$ cat src/rtl/mips_alu_md.sv
// Registered MIPS EX-stage ALU with OpALU/funct decode, plus an iterative
// shift-add multiplier / restoring divider writing the HI/LO pair.
module mips_alu_md #(
    parameter int WIDTH = 32,
    parameter bit MD_EN = 1'b1
) (
    input  logic             clk,
    input  logic             rst_n,
    input  logic             start,
    input  logic [1:0]       OpALU,
    input  logic [5:0]       funct,
    input  logic [WIDTH-1:0] a,
    input  logic [WIDTH-1:0] b,
    output logic [WIDTH-1:0] outputULA,
    output logic             zero,
    output logic             done,
    output logic             busy,
    output logic             illegal,
    output logic             div0
);

    localparam int CW = $clog2(WIDTH + 1);
    localparam logic [CW-1:0]    LAST = CW'(WIDTH - 1);
    localparam logic [WIDTH-1:0] ONE  = WIDTH'(1);

    localparam logic [1:0] S_IDLE = 2'd0;
    localparam logic [1:0] S_MUL  = 2'd1;
    localparam logic [1:0] S_DIV  = 2'd2;
    localparam logic [1:0] S_FIN  = 2'd3;

    localparam logic [5:0] F_ADD   = 6'b100000;
    localparam logic [5:0] F_ADDU  = 6'b100001;
    localparam logic [5:0] F_SUB   = 6'b100010;
    localparam logic [5:0] F_SUBU  = 6'b100011;
    localparam logic [5:0] F_AND   = 6'b100100;
    localparam logic [5:0] F_OR    = 6'b100101;
    localparam logic [5:0] F_XOR   = 6'b100110;
    localparam logic [5:0] F_NOR   = 6'b100111;
    localparam logic [5:0] F_SLT   = 6'b101010;
    localparam logic [5:0] F_SLTU  = 6'b101011;
    localparam logic [5:0] F_MULT  = 6'b011000;
    localparam logic [5:0] F_MULTU = 6'b011001;
    localparam logic [5:0] F_DIV   = 6'b011010;
    localparam logic [5:0] F_DIVU  = 6'b011011;
    localparam logic [5:0] F_MFHI  = 6'b010000;
    localparam logic [5:0] F_MFLO  = 6'b010010;

    logic [1:0]       state;
    logic [CW-1:0]    count;
    logic [WIDTH-1:0] hi;
    logic [WIDTH-1:0] lo;
    logic [WIDTH-1:0] acc_hi;
    logic [WIDTH-1:0] acc_lo;
    logic [WIDTH-1:0] opnd;
    logic [WIDTH-1:0] a_saved;
    logic             neg_res;
    logic             neg_rem;
    logic             div_zero;

    logic [WIDTH-1:0] sc_result;
    logic             sc_illegal;
    logic             md_req;
    logic             md_div;
    logic             md_signed;
    logic             a_neg;
    logic             b_neg;
    logic [WIDTH-1:0] a_mag;
    logic [WIDTH-1:0] b_mag;

    logic [WIDTH:0]     add_sum;
    logic [2*WIDTH-1:0] mul_next;
    logic [WIDTH:0]     shifted;
    logic               ge;
    logic [WIDTH-1:0]   diff;
    logic [WIDTH-1:0]   rem_next;
    logic [WIDTH-1:0]   quo_next;
    logic [2*WIDTH-1:0] prod_s;
    logic [WIDTH-1:0]   hi_fin;
    logic [WIDTH-1:0]   lo_fin;

    assign busy = (state == S_MUL) || (state == S_DIV);
    assign zero = (outputULA == '0);

    always_comb begin
        sc_result  = '0;
        sc_illegal = 1'b0;
        md_req     = 1'b0;
        md_div     = 1'b0;
        md_signed  = 1'b0;
        case (OpALU)
            2'b00: sc_result = a + b;
            2'b01: sc_result = a - b;
            2'b10: begin
                case (funct)
                    F_ADD, F_ADDU: sc_result = a + b;
                    F_SUB, F_SUBU: sc_result = a - b;
                    F_AND:  sc_result = a & b;
                    F_OR:   sc_result = a | b;
                    F_XOR:  sc_result = a ^ b;
                    F_NOR:  sc_result = ~(a | b);
                    F_SLT:  sc_result = ($signed(a) < $signed(b)) ? ONE : '0;
                    F_SLTU: sc_result = (a < b) ? ONE : '0;
                    F_MFHI: begin
                        if (MD_EN) sc_result = hi;
                        else       sc_illegal = 1'b1;
                    end
                    F_MFLO: begin
                        if (MD_EN) sc_result = lo;
                        else       sc_illegal = 1'b1;
                    end
                    F_MULT, F_MULTU, F_DIV, F_DIVU: begin
                        if (MD_EN) begin
                            md_req    = 1'b1;
                            md_div    = funct[1];
                            md_signed = ~funct[0];
                        end else begin
                            sc_illegal = 1'b1;
                        end
                    end
                    default: sc_illegal = 1'b1;
                endcase
            end
            default: sc_illegal = 1'b1;
        endcase
    end

    // Both engines work on magnitudes; the sign fix-up happens once at FIN.
    always_comb begin
        a_neg = md_signed & a[WIDTH-1];
        b_neg = md_signed & b[WIDTH-1];
        a_mag = a_neg ? (~a + ONE) : a;
        b_mag = b_neg ? (~b + ONE) : b;
    end

    // acc_lo holds the multiplier (mul) or the dividend shifting into the quotient (div).
    always_comb begin
        add_sum  = {1'b0, acc_hi} + (acc_lo[0] ? {1'b0, opnd} : '0);
        mul_next = {add_sum, acc_lo[WIDTH-1:1]};
        shifted  = {acc_hi, acc_lo[WIDTH-1]};
        ge       = (shifted >= {1'b0, opnd});
        diff     = shifted[WIDTH-1:0] - opnd;
        rem_next = ge ? diff : shifted[WIDTH-1:0];
        quo_next = {acc_lo[WIDTH-2:0], ge};
    end

    always_comb begin
        prod_s = neg_res ? (~mul_next + 1'b1) : mul_next;
        hi_fin = '0;
        lo_fin = '0;
        if (state == S_MUL) begin
            {hi_fin, lo_fin} = prod_s;
        end else if (div_zero) begin
            hi_fin = a_saved;
            lo_fin = '1;
        end else begin
            hi_fin = neg_rem ? (~rem_next + ONE) : rem_next;
            lo_fin = neg_res ? (~quo_next + ONE) : quo_next;
        end
    end

    // FIN behaves like IDLE for new requests, so a start on that edge is taken.
    always_ff @(posedge clk or negedge rst_n) begin
        if (!rst_n) begin
            state     <= S_IDLE;
            count     <= '0;
            outputULA <= '0;
            done      <= 1'b0;
            illegal   <= 1'b0;
            div0      <= 1'b0;
            hi        <= '0;
            lo        <= '0;
            acc_hi    <= '0;
            acc_lo    <= '0;
            opnd      <= '0;
            a_saved   <= '0;
            neg_res   <= 1'b0;
            neg_rem   <= 1'b0;
            div_zero  <= 1'b0;
        end else begin
            done <= 1'b0;
            case (state)
                S_IDLE, S_FIN: begin
                    state <= S_IDLE;
                    if (start) begin
                        if (md_req) begin
                            state    <= md_div ? S_DIV : S_MUL;
                            count    <= '0;
                            acc_hi   <= '0;
                            acc_lo   <= md_div ? a_mag : b_mag;
                            opnd     <= md_div ? b_mag : a_mag;
                            a_saved  <= a;
                            neg_res  <= a_neg ^ b_neg;
                            neg_rem  <= a_neg;
                            div_zero <= md_div && (b == '0);
                        end else begin
                            outputULA <= sc_result;
                            illegal   <= sc_illegal;
                            div0      <= 1'b0;
                            done      <= 1'b1;
                        end
                    end
                end
                S_MUL, S_DIV: begin
                    count <= count + 1'b1;
                    if (state == S_MUL) begin
                        {acc_hi, acc_lo} <= mul_next;
                    end else begin
                        acc_hi <= rem_next;
                        acc_lo <= quo_next;
                    end
                    if (count == LAST) begin
                        state     <= S_FIN;
                        hi        <= hi_fin;
                        lo        <= lo_fin;
                        outputULA <= lo_fin;
                        illegal   <= 1'b0;
                        div0      <= div_zero;
                        done      <= 1'b1;
                    end
                end
                default: state <= S_IDLE;
            endcase
        end
    end

endmodule

$ cat config.mk
export PLATFORM = asap7
export DESIGN_NAME = mips_alu_md
export DESIGN_NICKNAME = d
export VERILOG_FILES = /design/src/rtl/mips_alu_md.sv
export SDC_FILE = /design/constraint.sdc
export NUM_CORES = 1
export LEC_CHECK = 0
export ABC_AREA = 1
export BUFFER_PORTS_ARGS = -buffer_cell BUFx2_ASAP7_75t_R
export CORE_MARGIN = 2.5
export CORE_UTILIZATION = 55
export CORNER = BC
export CTS_BUF_LIST = BUFx4_ASAP7_75t_R
export CTS_CLUSTER_DIAMETER = 8
export CTS_CLUSTER_SIZE = 40
export DETAILED_ROUTE_END_ITERATION = 10
export GPL_TIMING_DRIVEN = 0
export PLACE_DENSITY_LB_ADDON = 0.25
export SLEW_MARGIN = 0
export SYNTH_ARGS = -nofsm -noshare
export SYNTH_HDL_FRONTEND = slang
export SYNTH_SLANG_ARGS = --single-unit
$ cat constraint.sdc
# times in ps, capacitances in fF
create_clock -name clk -period 434 [get_ports clk]
set_clock_uncertainty 20 [all_clocks]
set_input_delay 86.8 -clock clk [delete_from_list [all_inputs] [get_ports clk]]
set_output_delay 86.8 -clock clk [all_outputs]
set_load 2 [all_outputs]
==> flow_summary.yaml, run 1 <==
cells_and_area:
  layout-drive-gt1-share_pct: 26.89
  num-nets-final: 4699
  diodes: 0
  fillers: 4820
  syn_to_final_growth_pct: 9.633
  stdcell_area_um2: 511.2
worst_setup_path:
  r2r-start: "opnd[8]$_DFFE_PN0P_"
  crit_path_cell_trace: "BUFx2 > INVx2 > NAND2x1 > NAND2x1 > INVx1 > NOR2x1 > AND2x2 > AO221x1 > INVx1 > AOI21x1 > OAI21x1 > INVx1 > OA21x2 > AOI221x1 > FAx1 > OR3x1 > AND3x1 > OA211x2 > OAI21x1 > AO21x1 > AO22x1"
  crit_family: "compound AO/OA/AOI/OAI gates"
  start_kind: "input port"
  reg2regPathDepth: 21
  timing.rr.end: "hi[23]$_DFFE_PN0P_"
  path_depth: 21
  cp_max_fo: 7
  endpoint_kind: "flop"
  crit_start: "a[11]"
  critPathBufInv: 5
  cp.required_ps: 479
  cp-endpoint: "outputULA[0]$_DFFE_PN0P_"
  cp_slowest_cell: "OA211x2"
  arrival_ps: 480
  worst-setup-path-type: "input port to flop"
  cpMostUsedCell: "INVx1"
  r2r_setup_slack_ps: 4
  cp_slowest_stage_delay_ps: 28
pwr:
  leakage_nw: 304.7
  ir_worst_vdd_v: 0.007003
  power_density_mw_per_mm2: 18540
  power_w: 0.009480
detailed_routing:
  wire_per_inst_um: 3.205
  routed_wl_mm: 15.71
  detail-route-antenna-nets: 0
  dr.pass1.iters: 5
  routed-wl-m4_mm: 2.425
  wl_m2_mm: 4.527
  avgViaCountPerCell: 8.356
  drt_first_iter_violations: 973
  drc: 0
  wl_m3_mm: 7.931
  dr_total_vias: 40950
sta:
  finalWorstPathRequiredPeriod_ps: 435.5
  hold_violations: 0
  worst_pin_slew_ps: 248.3
  slew_violations: 0
  slew_headroom_pct: 22.40
  final-setup-viol-count: 1
  fmax_mhz: 2296
  finalCritPeriodShare_pct: 100.4
  setup_ws_ps: -1.543
  tns_ps: -1.543
global_routing:
  track_usage_pct: 15.49
  grt_max_degree: 93
  grt_pass1_wl_mm: 21.64
  grt_pass1_vias: 34460
  grt-ovfl-total: 0
yosys:
  ys_seq_elements: 238
  async_reset_ff_share_pct: 100.0
  synthCells: 4150
  yosys_most_used_dff: "DFFASRHQNx1"
  ys_types: 47
  synth.largest_area_cell: "DFFASRHQNx1"
  netlist_area_um2: 466.3
  yosysWarnings: 1
  synth_top_area_share_pct: 19.35
  netlist_top_cells_area: "DFFASRHQNx1, NOR2x1, NAND2x1"
  syn-mean-instance-area_um2: 0.1124
  ys_seq_area_share_pct: 19.35
run_status:
  violations: "negative setup slack"
  outcome: "finished with violations"
die:
  initial_core_util_pct: 55.56
  die_h_um: 34.12
  die_w_um: 34.12
  num_rows: 107
  ioPinCount: 112
  coreArea_um2: 839.3
  dieArea_mm2: 0.001164
placement:
  dpl.hpwl_mm: 13.15
  place_ws_ps: -92.77
  port-buffer-count: 94
  gp_congestion: 0.6852
  dpl-instance-area_um2: 493.1
clock_network:
  clockBufferDepth: 3
  ctsRootBufferMaster: "BUFx4"
  clk_pin_slew_ps: 24
  clk_latency_ps: 83
  tritoncts: "built"
  cts_max_level: 1
  cts_sinks: 238
  cts_made_buffers: 21
run:
  maxCapViolCount: 0
hold_path:
  min_path_type: "input port to async pin"
[report_power, final]
| group | leakage (nW) | total, W | switching, W | internal, W |
|---|---|---|---|---|
| clock | 2.90 | 0.000493 | 0.000342 | 0.000151 |
| combinational | 275 | 0.00772 | 0.00460 | 0.00312 |
| sequential | 26.6 | 0.00127 | 0.000245 | 0.00102 |
[registers in the layout, summed over array words and instances, names as in the netlist, 6 cells and up]
register and cells:
a_saved 32, outputULA 32, hi 32, acc_lo 32, count 6, opnd 32
acc_hi 32, lo 32
[kinds of logic (layout without fill, tap and decap cells)]
group	Yosys count	after routing	synth area share, %
compound gates	1337	1337	32.25
xor+xnor	253	253	8.704
fa+ha+maj	16	16	0.5284
buf+inv	815	1061	9.473
flops	238	238	19.35
other cells	1	238	0.009380
simple gates	1490	1490	29.69
[cells in the final DEF (no fill, tap or decap), drive strengths merged]
| cell type | netlist | routed |
|---|---|---|
| INV | 604 | 612 |
| NOR2 | 577 | 577 |
| BUF | 211 | 442 |
| NAND2 | 433 | 433 |
| AO21 | 391 | 391 |
| OAI21 | 279 | 279 |
| DFFASRHQN | 238 | 238 |
| TIEHI | 1 | 238 |
| AOI21 | 229 | 229 |
| XOR2 | 216 | 216 |
| AND2 | 209 | 209 |
| OA21 | 150 | 150 |
| AND3 | 129 | 129 |
| AO221 | 95 | 95 |
| NAND3 | 47 | 47 |
| AO32 | 37 | 37 |
| XNOR2 | 37 | 37 |
| OA22 | 35 | 35 |
| AOI22 | 29 | 29 |
| OAI22 | 25 | 25 |
| NOR3 | 25 | 25 |
| AND4 | 24 | 24 |
| AOI221 | 22 | 22 |
| OR4 | 19 | 19 |
| AO22 | 19 | 19 |
| OA211 | 18 | 18 |
| MAJ | 11 | 11 |
| OR3 | 10 | 10 |
| OR2 | 9 | 9 |
| AOI211 | 8 | 8 |
| CKINVDC | 0 | 7 |
| AND5 | 5 | 5 |
| FA | 5 | 5 |
| OR5 | 3 | 3 |
[cell usage after synthesis (all sizes together) (18+ instances only)]
master and count:
OA211 18, OAI22 25, AO32 37, XNOR2 37, INV 604, AND4 24, AND3 129, NAND3 47
AO221 95, XOR2 216, AOI22 29, AO22 19, AO21 391, AND2 209, NAND2 433, AOI221 22
BUF 211, DFFASRHQN 238, OA21 150, AOI21 229, OA22 35, OR4 19, NOR3 25, NOR2 577
OAI21 279
[worst min path at each step]
stage	from	to	slack, ps	depth (start not counted)
2_1_floorplan	hi[0]$_DFFE_PN0P_	hi[0]$_DFFE_PN0P_	17	1
5_1_grt	rst_n	div0$_DFFE_PN0P_	0.7	3
3_5_place_dp	hi[7]$_DFFE_PN0P_	hi[7]$_DFFE_PN0P_	19	1
4_1_cts	rst_n	outputULA[2]$_DFFE_PN0P_	2	3
6_report	rst_n	outputULA[1]$_DFFE_PN0P_	4	3
3_3_place_gp	hi[7]$_DFFE_PN0P_	hi[7]$_DFFE_PN0P_	19	1
[worst reg2reg max path, delay by kind of cell (launching register included)]
family | cells | stage delay [ps]
DFF | 1 | 42
AOI/OAI and AO/OA | 6 | 75
buffers and inverters | 4 | 74
and+or+nand+nor | 9 | 135
xor gates and xnor gates | 2 | 67
[cell type report]
cell class	instances	area [µm²]	share of cell area, %
buffer	209	18.17	3.553
clock buffer	22	2.245	0.4392
clock inverter	15	2.916	0.5704
inverter	604	27.08	5.296
multi-input combinational	3096	334.1	65.36
sequential	238	90.22	17.65
tap	268	7.815	1.529
tie	238	10.41	2.036
timing repair buffer	211	18.25	3.571
[through the flow]
| stage | instances | utilization, % | hold slack [ps] |
|---|---|---|---|
| after CTS | 4834 | 59.92 | 1.636 |
| after detailed placement | 4752 | 58.74 | 19.41 |
| final | 4901 | 60.91 | 3.805 |
| after global placement | 4749 | 58.62 | 19.34 |
| after floorplan | 4387 | - | 16.56 |
| after global routing | 4901 | 60.91 | 0.7358 |
[timing repair]
item                                   in CTS  in global routing
setup buffers                              45                 66
hold buffers                                2                  0
gates resized for setup                    16                 51
setup endpoints to repair                  76                 53
endpoints found under the hold margin       5                  0
pin swaps                                  16                 62
gates cloned                                0                  1
[metal layers]
| metal | track usage [%] | vias up | part of all wire [%] |
|---|---|---|---|
| M4 | 4.432 | 456 | 15 |
| M1 | - | 14450 | - |
| M6 | 0.01580 | 4 | 0.13 |
| M7 | 0.2059 | - | 0.15 |
| M3 | 33.65 | 3773 | 50 |
| M5 | 4.688 | 24 | 5.0 |
| M2 | 32.01 | 22250 | 29 |
(Power assumes the default switching activity.)
==> inputs of run 2 (changes only) <==
Settings changed: PLACE_DENSITY set to 0.75, PLACE_DENSITY_LB_ADDON 0.25 to not set.
Clock period 434 ps to 360 ps, I/O delays scaled along.
==> run 2 against run 1 <==
Effect of this change:
- the flow still finishes with violations (negative setup slack)
- routed wire length is 3.4% higher
- final area is 6.0% higher
- worst setup slack worse by 64 ps
- power is 33% higher
- combinational power is 35% higher
- die area stayed put
- sequential cell count stayed put
- critical path depth is 2 lower
- register-to-register slack worse by 70 ps
- critical endpoint is now hi[16]$_DFFE_PN0P_
==> flow_summary.yaml, run 2 (synthesis gave the netlist of run 1 again) <==
run_status:
  outcome: "finished with violations"
  violations: "negative setup slack"
worst_setup_path:
  start_kind: "flop"
  reg2regPathDepth: 19
  cp_max_fo: 8
  r2r_setup_slack_ps: -66
  cp-endpoint: "hi[16]$_DFFE_PN0P_"
  worst-setup-path-type: "flop to flop"
  cp.required_ps: 407
  crit_start: "acc_lo[0]$_DFFE_PN0P_"
  endpoint_kind: "flop"
  arrival_ps: 473
  r2r-start: "acc_lo[0]$_DFFE_PN0P_"
  timing.rr.end: "hi[16]$_DFFE_PN0P_"
cells_and_area:
  num-nets-final: 4914
  stdcell_area_um2: 542.1
  layout-drive-gt1-share_pct: 33.29
  layout_commonest_cell: "INVx1"
  diodes: 0
  final_cell_mix: "INVx1, NOR2x1, AO21x1, NAND2x1, OAI21x1"
  fillers: 4620
  syn_to_final_growth_pct: 16.25
sta:
  finalWorstPathRequiredPeriod_ps: 425.7
  slew_violations: 0
  finalCritPeriodShare_pct: 118.2
  holdWs_ps: 2.598
  worst_pin_slew_ps: 190.7
  setup_ws_ps: -65.69
  final-setup-viol-count: 95
  hold_violations: 0
  slew_headroom_pct: 40.42
  fmax_mhz: 2349
  rsz0062_at_grt: "yes"
detailed_routing:
  avgViaCountPerCell: 8.297
  drc: 0
  dr_total_vias: 42480
  routed_wl_mm: 16.25
  dr.pass1.iters: 5
  wire_per_inst_um: 3.174
  drt_first_iter_violations: 1062
  detail-route-antenna-nets: 0
pwr:
  intPower_w: 0.005907
  p_comb_share_pct: 82.6
  p_sw_share_pct: 53.20
  ir_worst_vdd_v: 0.01010
  power_density_mw_per_mm2: 23280
  pwr-share-seq_pct: 12.0
  pwr-share-clk_pct: 5.4
  power_switching_w: 0.006714
  leakage_nw: 336.2
clock_network:
  tritoncts: "built"
  clk_pin_slew_ps: 24
  clk_latency_ps: 84
  ctsRootBufferMaster: "BUFx4"
  cts_sinks: 238
  cts_max_level: 1
  clockBufferDepth: 3
  cts_made_buffers: 25
hold_path:
  min_path_type: "input port to flop"
placement:
  dpl-instance-area_um2: 496.3
  gp_congestion: 0.7151
  dpl.hpwl_mm: 12.98
  port-buffer-count: 94
die:
  die_w_um: 34.12
  dieArea_mm2: 0.001164
  num_rows: 107
  initial_core_util_pct: 55.56
  die_h_um: 34.12
  ioPinCount: 112
  coreArea_um2: 839.3
global_routing:
  grt_pass1_vias: 36510
  grt_max_degree: 92
  track_usage_pct: 16.05
  grt-ovfl-total: 0
  grt_pass1_wl_mm: 22.49
run:
  maxCapViolCount: 0
## run 2: cell count changes in the layout (fill, tap and decap cells not counted), sizes merged
cell / before / now
INV: 612 / 614
CKINVDC: 7 / 9
BUF: 442 / 657
## run 2: worst min-delay path by stage
stage	end	from	slack (ps)	depth (start not counted)
CTS	a_saved[4]$_DFFE_PN0P_	a[4]	0.2	3
detailed placement	hi[4]$_DFFE_PN0P_	hi[4]$_DFFE_PN0P_	20	1
finish	a_saved[12]$_DFFE_PN0P_	a[12]	3	3
floorplan	hi[0]$_DFFE_PN0P_	hi[0]$_DFFE_PN0P_	17	1
global route	a_saved[6]$_DFFE_PN0P_	a[6]	0.2	3
global placement	hi[2]$_DFFE_PN0P_	hi[2]$_DFFE_PN0P_	20	1
## run 2: through the flow
| step | total power [W] | std cells | setup WS [ps] | util [%] | setup TNS (ps) |
|---|---|---|---|---|---|
| finish | 0.01262 | 5120 | -65.69 | 64.59 | -4365 |
| floorplan | 0.009098 | 4387 | -64.10 | - | -1141 |
| detailed placement | 0.01030 | 4752 | -142.9 | 59.13 | -7623 |
| global placement | 0.01026 | 4749 | -142.7 | 59.01 | -15538 |
| global route | 0.01291 | 5120 | -73.35 | 64.59 | -4778 |
| CTS | 0.01210 | 5044 | -56.03 | 63.45 | -3191 |
## run 2: area by class of cell
class / count / area [µm²] / share of cell area, %
clock buffer: 26 / 2.654 / 0.4895
timing repair buffer: 423 / 38.43 / 7.089
sequential: 238 / 90.22 / 16.64
clock inverter: 19 / 3.878 / 0.7154
multi-input combinational: 3096 / 341.0 / 62.90
tie: 238 / 10.41 / 1.920
buffer: 208 / 19.73 / 3.639
inverter: 604 / 27.96 / 5.158
tap: 268 / 7.815 / 1.442
## run 2: what timing repair did
action	in CTS	in global routing
resized for setup	192	82
cloned	10	0
hold buffers	35	5
endpoints found under the setup margin	114	105
pin swaps	194	131
hold endpoints to repair	61	5
setup buffers	204	76
## run 2: critical path, stage by stage, from the launching register on
cell         delay (ps)
DFFASRHQNx1          48
BUFx6f               21
BUFx4f               21
NOR2x2               13
BUFx3                17
NAND2x1              12
AOI21x1              13
AOI21x1              17
OAI21x1              20
BUFx3                19
AOI21x1               9
XOR2x2               31
INVx1                16
OR4x1                30
NOR2x1               18
NOR2x1               15
AO21x1               20
XOR2x2               25
AOI21x1               8
AOI21x1              11
## run 2: layer usage
layer / part of all wire (%) / global-route usage (%) / routed length [µm] / vias up
M4: 16 / 4.601 / 2550 / 561
M3: 50 / 34.76 / 8165 / 4189
M7: 0 / 0 / 0 / -
M1: - / - / - / 14880
M5: 6.0 / 5.899 / 971 / 16
M2: 28 / 32.49 / 4542 / 22840
M6: 0.12 / 0 / 20 / 2
## run 2: power by group through the flow
stage	logic, W	clock network, W	registers, W
after CTS	0.00993	0.000673	0.00150
after global placement	0.00869	0	0.00157
after global routing	0.0107	0.000707	0.00153
final	0.0104	0.000682	0.00152
after floorplan	0.00758	0	0.00151
after detailed placement	0.00873	0	0.00157
==> inputs of run 3 (changes only) <==
Settings changed: CTS_BUF_LIST BUFx4_ASAP7_75t_R to not set.
==> run 3 against run 2 <==
Effect of this change:
- the flow still finishes with violations (negative setup slack)
- sequential share of layout area is 0.23 points lower
- worst setup slack worse by 0.84 ps
- first-iteration DRC count is 10% lower
- final area is 1.4% higher
- critical path type unchanged
==> flow_summary.yaml, run 3 (synthesis gave the netlist of run 1 again) <==
sta:
  slew_violations: 0
  tns_ps: -4909
  slew_headroom_pct: 42.88
  fmax_mhz: 2345
  finalCritPeriodShare_pct: 118.5
  setup_ws_ps: -66.52
  finalWorstPathRequiredPeriod_ps: 426.5
  rsz0062_at_grt: "yes"
  worst_pin_slew_ps: 182.8
  final-setup-viol-count: 103
  hold_violations: 0
detailed_routing:
  avgViaCountPerCell: 8.292
  wire_per_inst_um: 3.186
  detail-route-antenna-nets: 0
  dr.pass1.iters: 4
  drc: 0
  routed_wl_mm: 16.31
  dr_total_vias: 42450
  drt_first_iter_violations: 954
placement:
  dpl.hpwl_mm: 12.98
  dpl-instance-area_um2: 496.3
  port-buffer-count: 94
  place_ws_ps: -142.9
  gp_congestion: 0.7151
pwr:
  power_density_mw_per_mm2: 24240
  leakage_nw: 346.8
  power_w: 0.01332
  ir_worst_vdd_v: 0.01036
clock_network:
  clk_latency_ps: 79
  cts_made_buffers: 25
  clockBufferDepth: 3
  cts_max_level: 1
  tritoncts: "built"
  ctsRootBufferMaster: "BUFx8"
  clk_pin_slew_ps: 13
  cts_sinks: 238
worst_setup_path:
  cp_max_fo: 5
  r2r_setup_slack_ps: -67
  endpoint_kind: "flop"
  start_kind: "flop"
  worst-setup-path-type: "flop to flop"
  r2r-start: "opnd[10]$_DFFE_PN0P_"
  arrival_ps: 464
  reg2regPathDepth: 21
  timing.rr.end: "hi[19]$_DFFE_PN0P_"
  cp.required_ps: 398
cells_and_area:
  stdcell_area_um2: 549.6
  fillers: 4470
  final_cell_mix: "INVx1, NOR2x1, AO21x1, NAND2x1, BUFx3"
  diodes: 0
  layout_commonest_cell: "INVx1"
  final_util_pct: 65.48
  layout-drive-gt1-share_pct: 33.64
  num-nets-final: 4913
  syn_to_final_growth_pct: 17.86
run_status:
  outcome: "finished with violations"
  violations: "negative setup slack"
global_routing:
  grt_max_degree: 92
  track_usage_pct: 16.05
  grt_pass1_vias: 36580
  grt-ovfl-total: 0
  grt_pass1_wl_mm: 22.51
hold_path:
  hold_depth: 2
  holdCritStartpoint: "a[15]"
  min_to: "a_saved[15]$_DFFE_PN0P_"
  min_path_type: "input port to flop"
die:
  die_h_um: 34.12
  die_w_um: 34.12
  ioPinCount: 112
  num_rows: 107
  coreArea_um2: 839.3
  initial_core_util_pct: 55.56
  dieArea_mm2: 0.001164
run:
  maxCapViolCount: 0
[run 3: metrics by stage]
step | instances | hold WS, ps
global placement | 4749 | 19.82
CTS | 5036 | 0.1962
detailed placement | 4752 | 19.52
floorplan | 4387 | 16.56
global route | 5119 | 0.1605
finish | 5119 | 2.120
[run 3: worst max-delay path by stage]
| stage | from | to | slack, ps | cells past startpoint |
|---|---|---|---|---|
| floorplan | b[6] | outputULA[0]$_DFFE_PN0P_ | -64 | 19 |
| global placement | b[1] | outputULA[0]$_DFFE_PN0P_ | -143 | 23 |
| detailed placement | a[4] | outputULA[0]$_DFFE_PN0P_ | -143 | 21 |
| CTS | opnd[10]$_DFFE_PN0P_ | hi[23]$_DFFE_PN0P_ | -53 | 21 |
| global route | opnd[10]$_DFFE_PN0P_ | outputULA[14]$_DFFE_PN0P_ | -70 | 21 |
| finish | opnd[10]$_DFFE_PN0P_ | hi[19]$_DFFE_PN0P_ | -67 | 21 |
[run 3: per-layer routing]
metal / routed length (µm) / track usage (%) / share of wire [%] / vias to the layer above
M1: - / - / - / 14870
M2: 4552 / 32.34 / 28 / 22740
M3: 8146 / 34.58 / 50 / 4209
M4: 2546 / 4.686 / 16 / 609
M5: 1059 / 6.240 / 6.5 / 18
M6: 2 / 0 / 0.012 / 6
M7: 2 / 0 / 0.012 / -
[run 3: repair_timing]
action / CTS / global route
setup buffers: 216 / 83
pin swaps: 206 / 149
setup endpoints to repair: 112 / 105
endpoints found under the hold margin: 31 / 1
hold buffers: 17 / 1
gates resized for setup: 191 / 111
cloned: 8 / 1
[run 3: area by class of cell]
| cell class | instances | area, µm² | area share [%] |
|---|---|---|---|
| Tie cell | 238 | 10.41 | 1.894 |
| Clock inverter | 16 | 3.791 | 0.6897 |
| Clock buffer | 29 | 8.296 | 1.509 |
| Buffer | 207 | 19.45 | 3.539 |
| Timing Repair Buffer | 423 | 39.95 | 7.269 |
| Tap cell | 268 | 7.815 | 1.422 |
| Sequential cell | 238 | 90.22 | 16.42 |
| Inverter | 604 | 28.08 | 5.109 |
| Multi-Input combinational cell | 3096 | 341.6 | 62.15 |
[run 3: critical path: stages (launching register included)]
cell and delay, ps:
DFFASRHQNx1 55, BUFx3 22, XNOR2x2 27, NAND2x1 9, NOR2x1 11, NAND2x1 15
BUFx3 16, AOI21x1 7, OAI21x1 16, BUFx10 22, NAND2x2 8, BUFx6f 18
BUFx12f 15, OAI21x1 16, NAND2x1 12, NOR2x1 13, NAND2x1 9, OAI21x1 27
OAI21x1 15, XOR2x2 29, OAI21x1 8, AOI21x1 8
[run 3: report_power, final]
group | leakage [nW] | total [W] | internal [W] | switching [W]
clock network | 10.1 | 0.00124 | 0.000700 | 0.000538
logic | 310 | 0.0106 | 0.00453 | 0.00603
registers | 26.6 | 0.00153 | 0.00124 | 0.000290
total | 347 | 0.0133 | 0.00647 | 0.00685
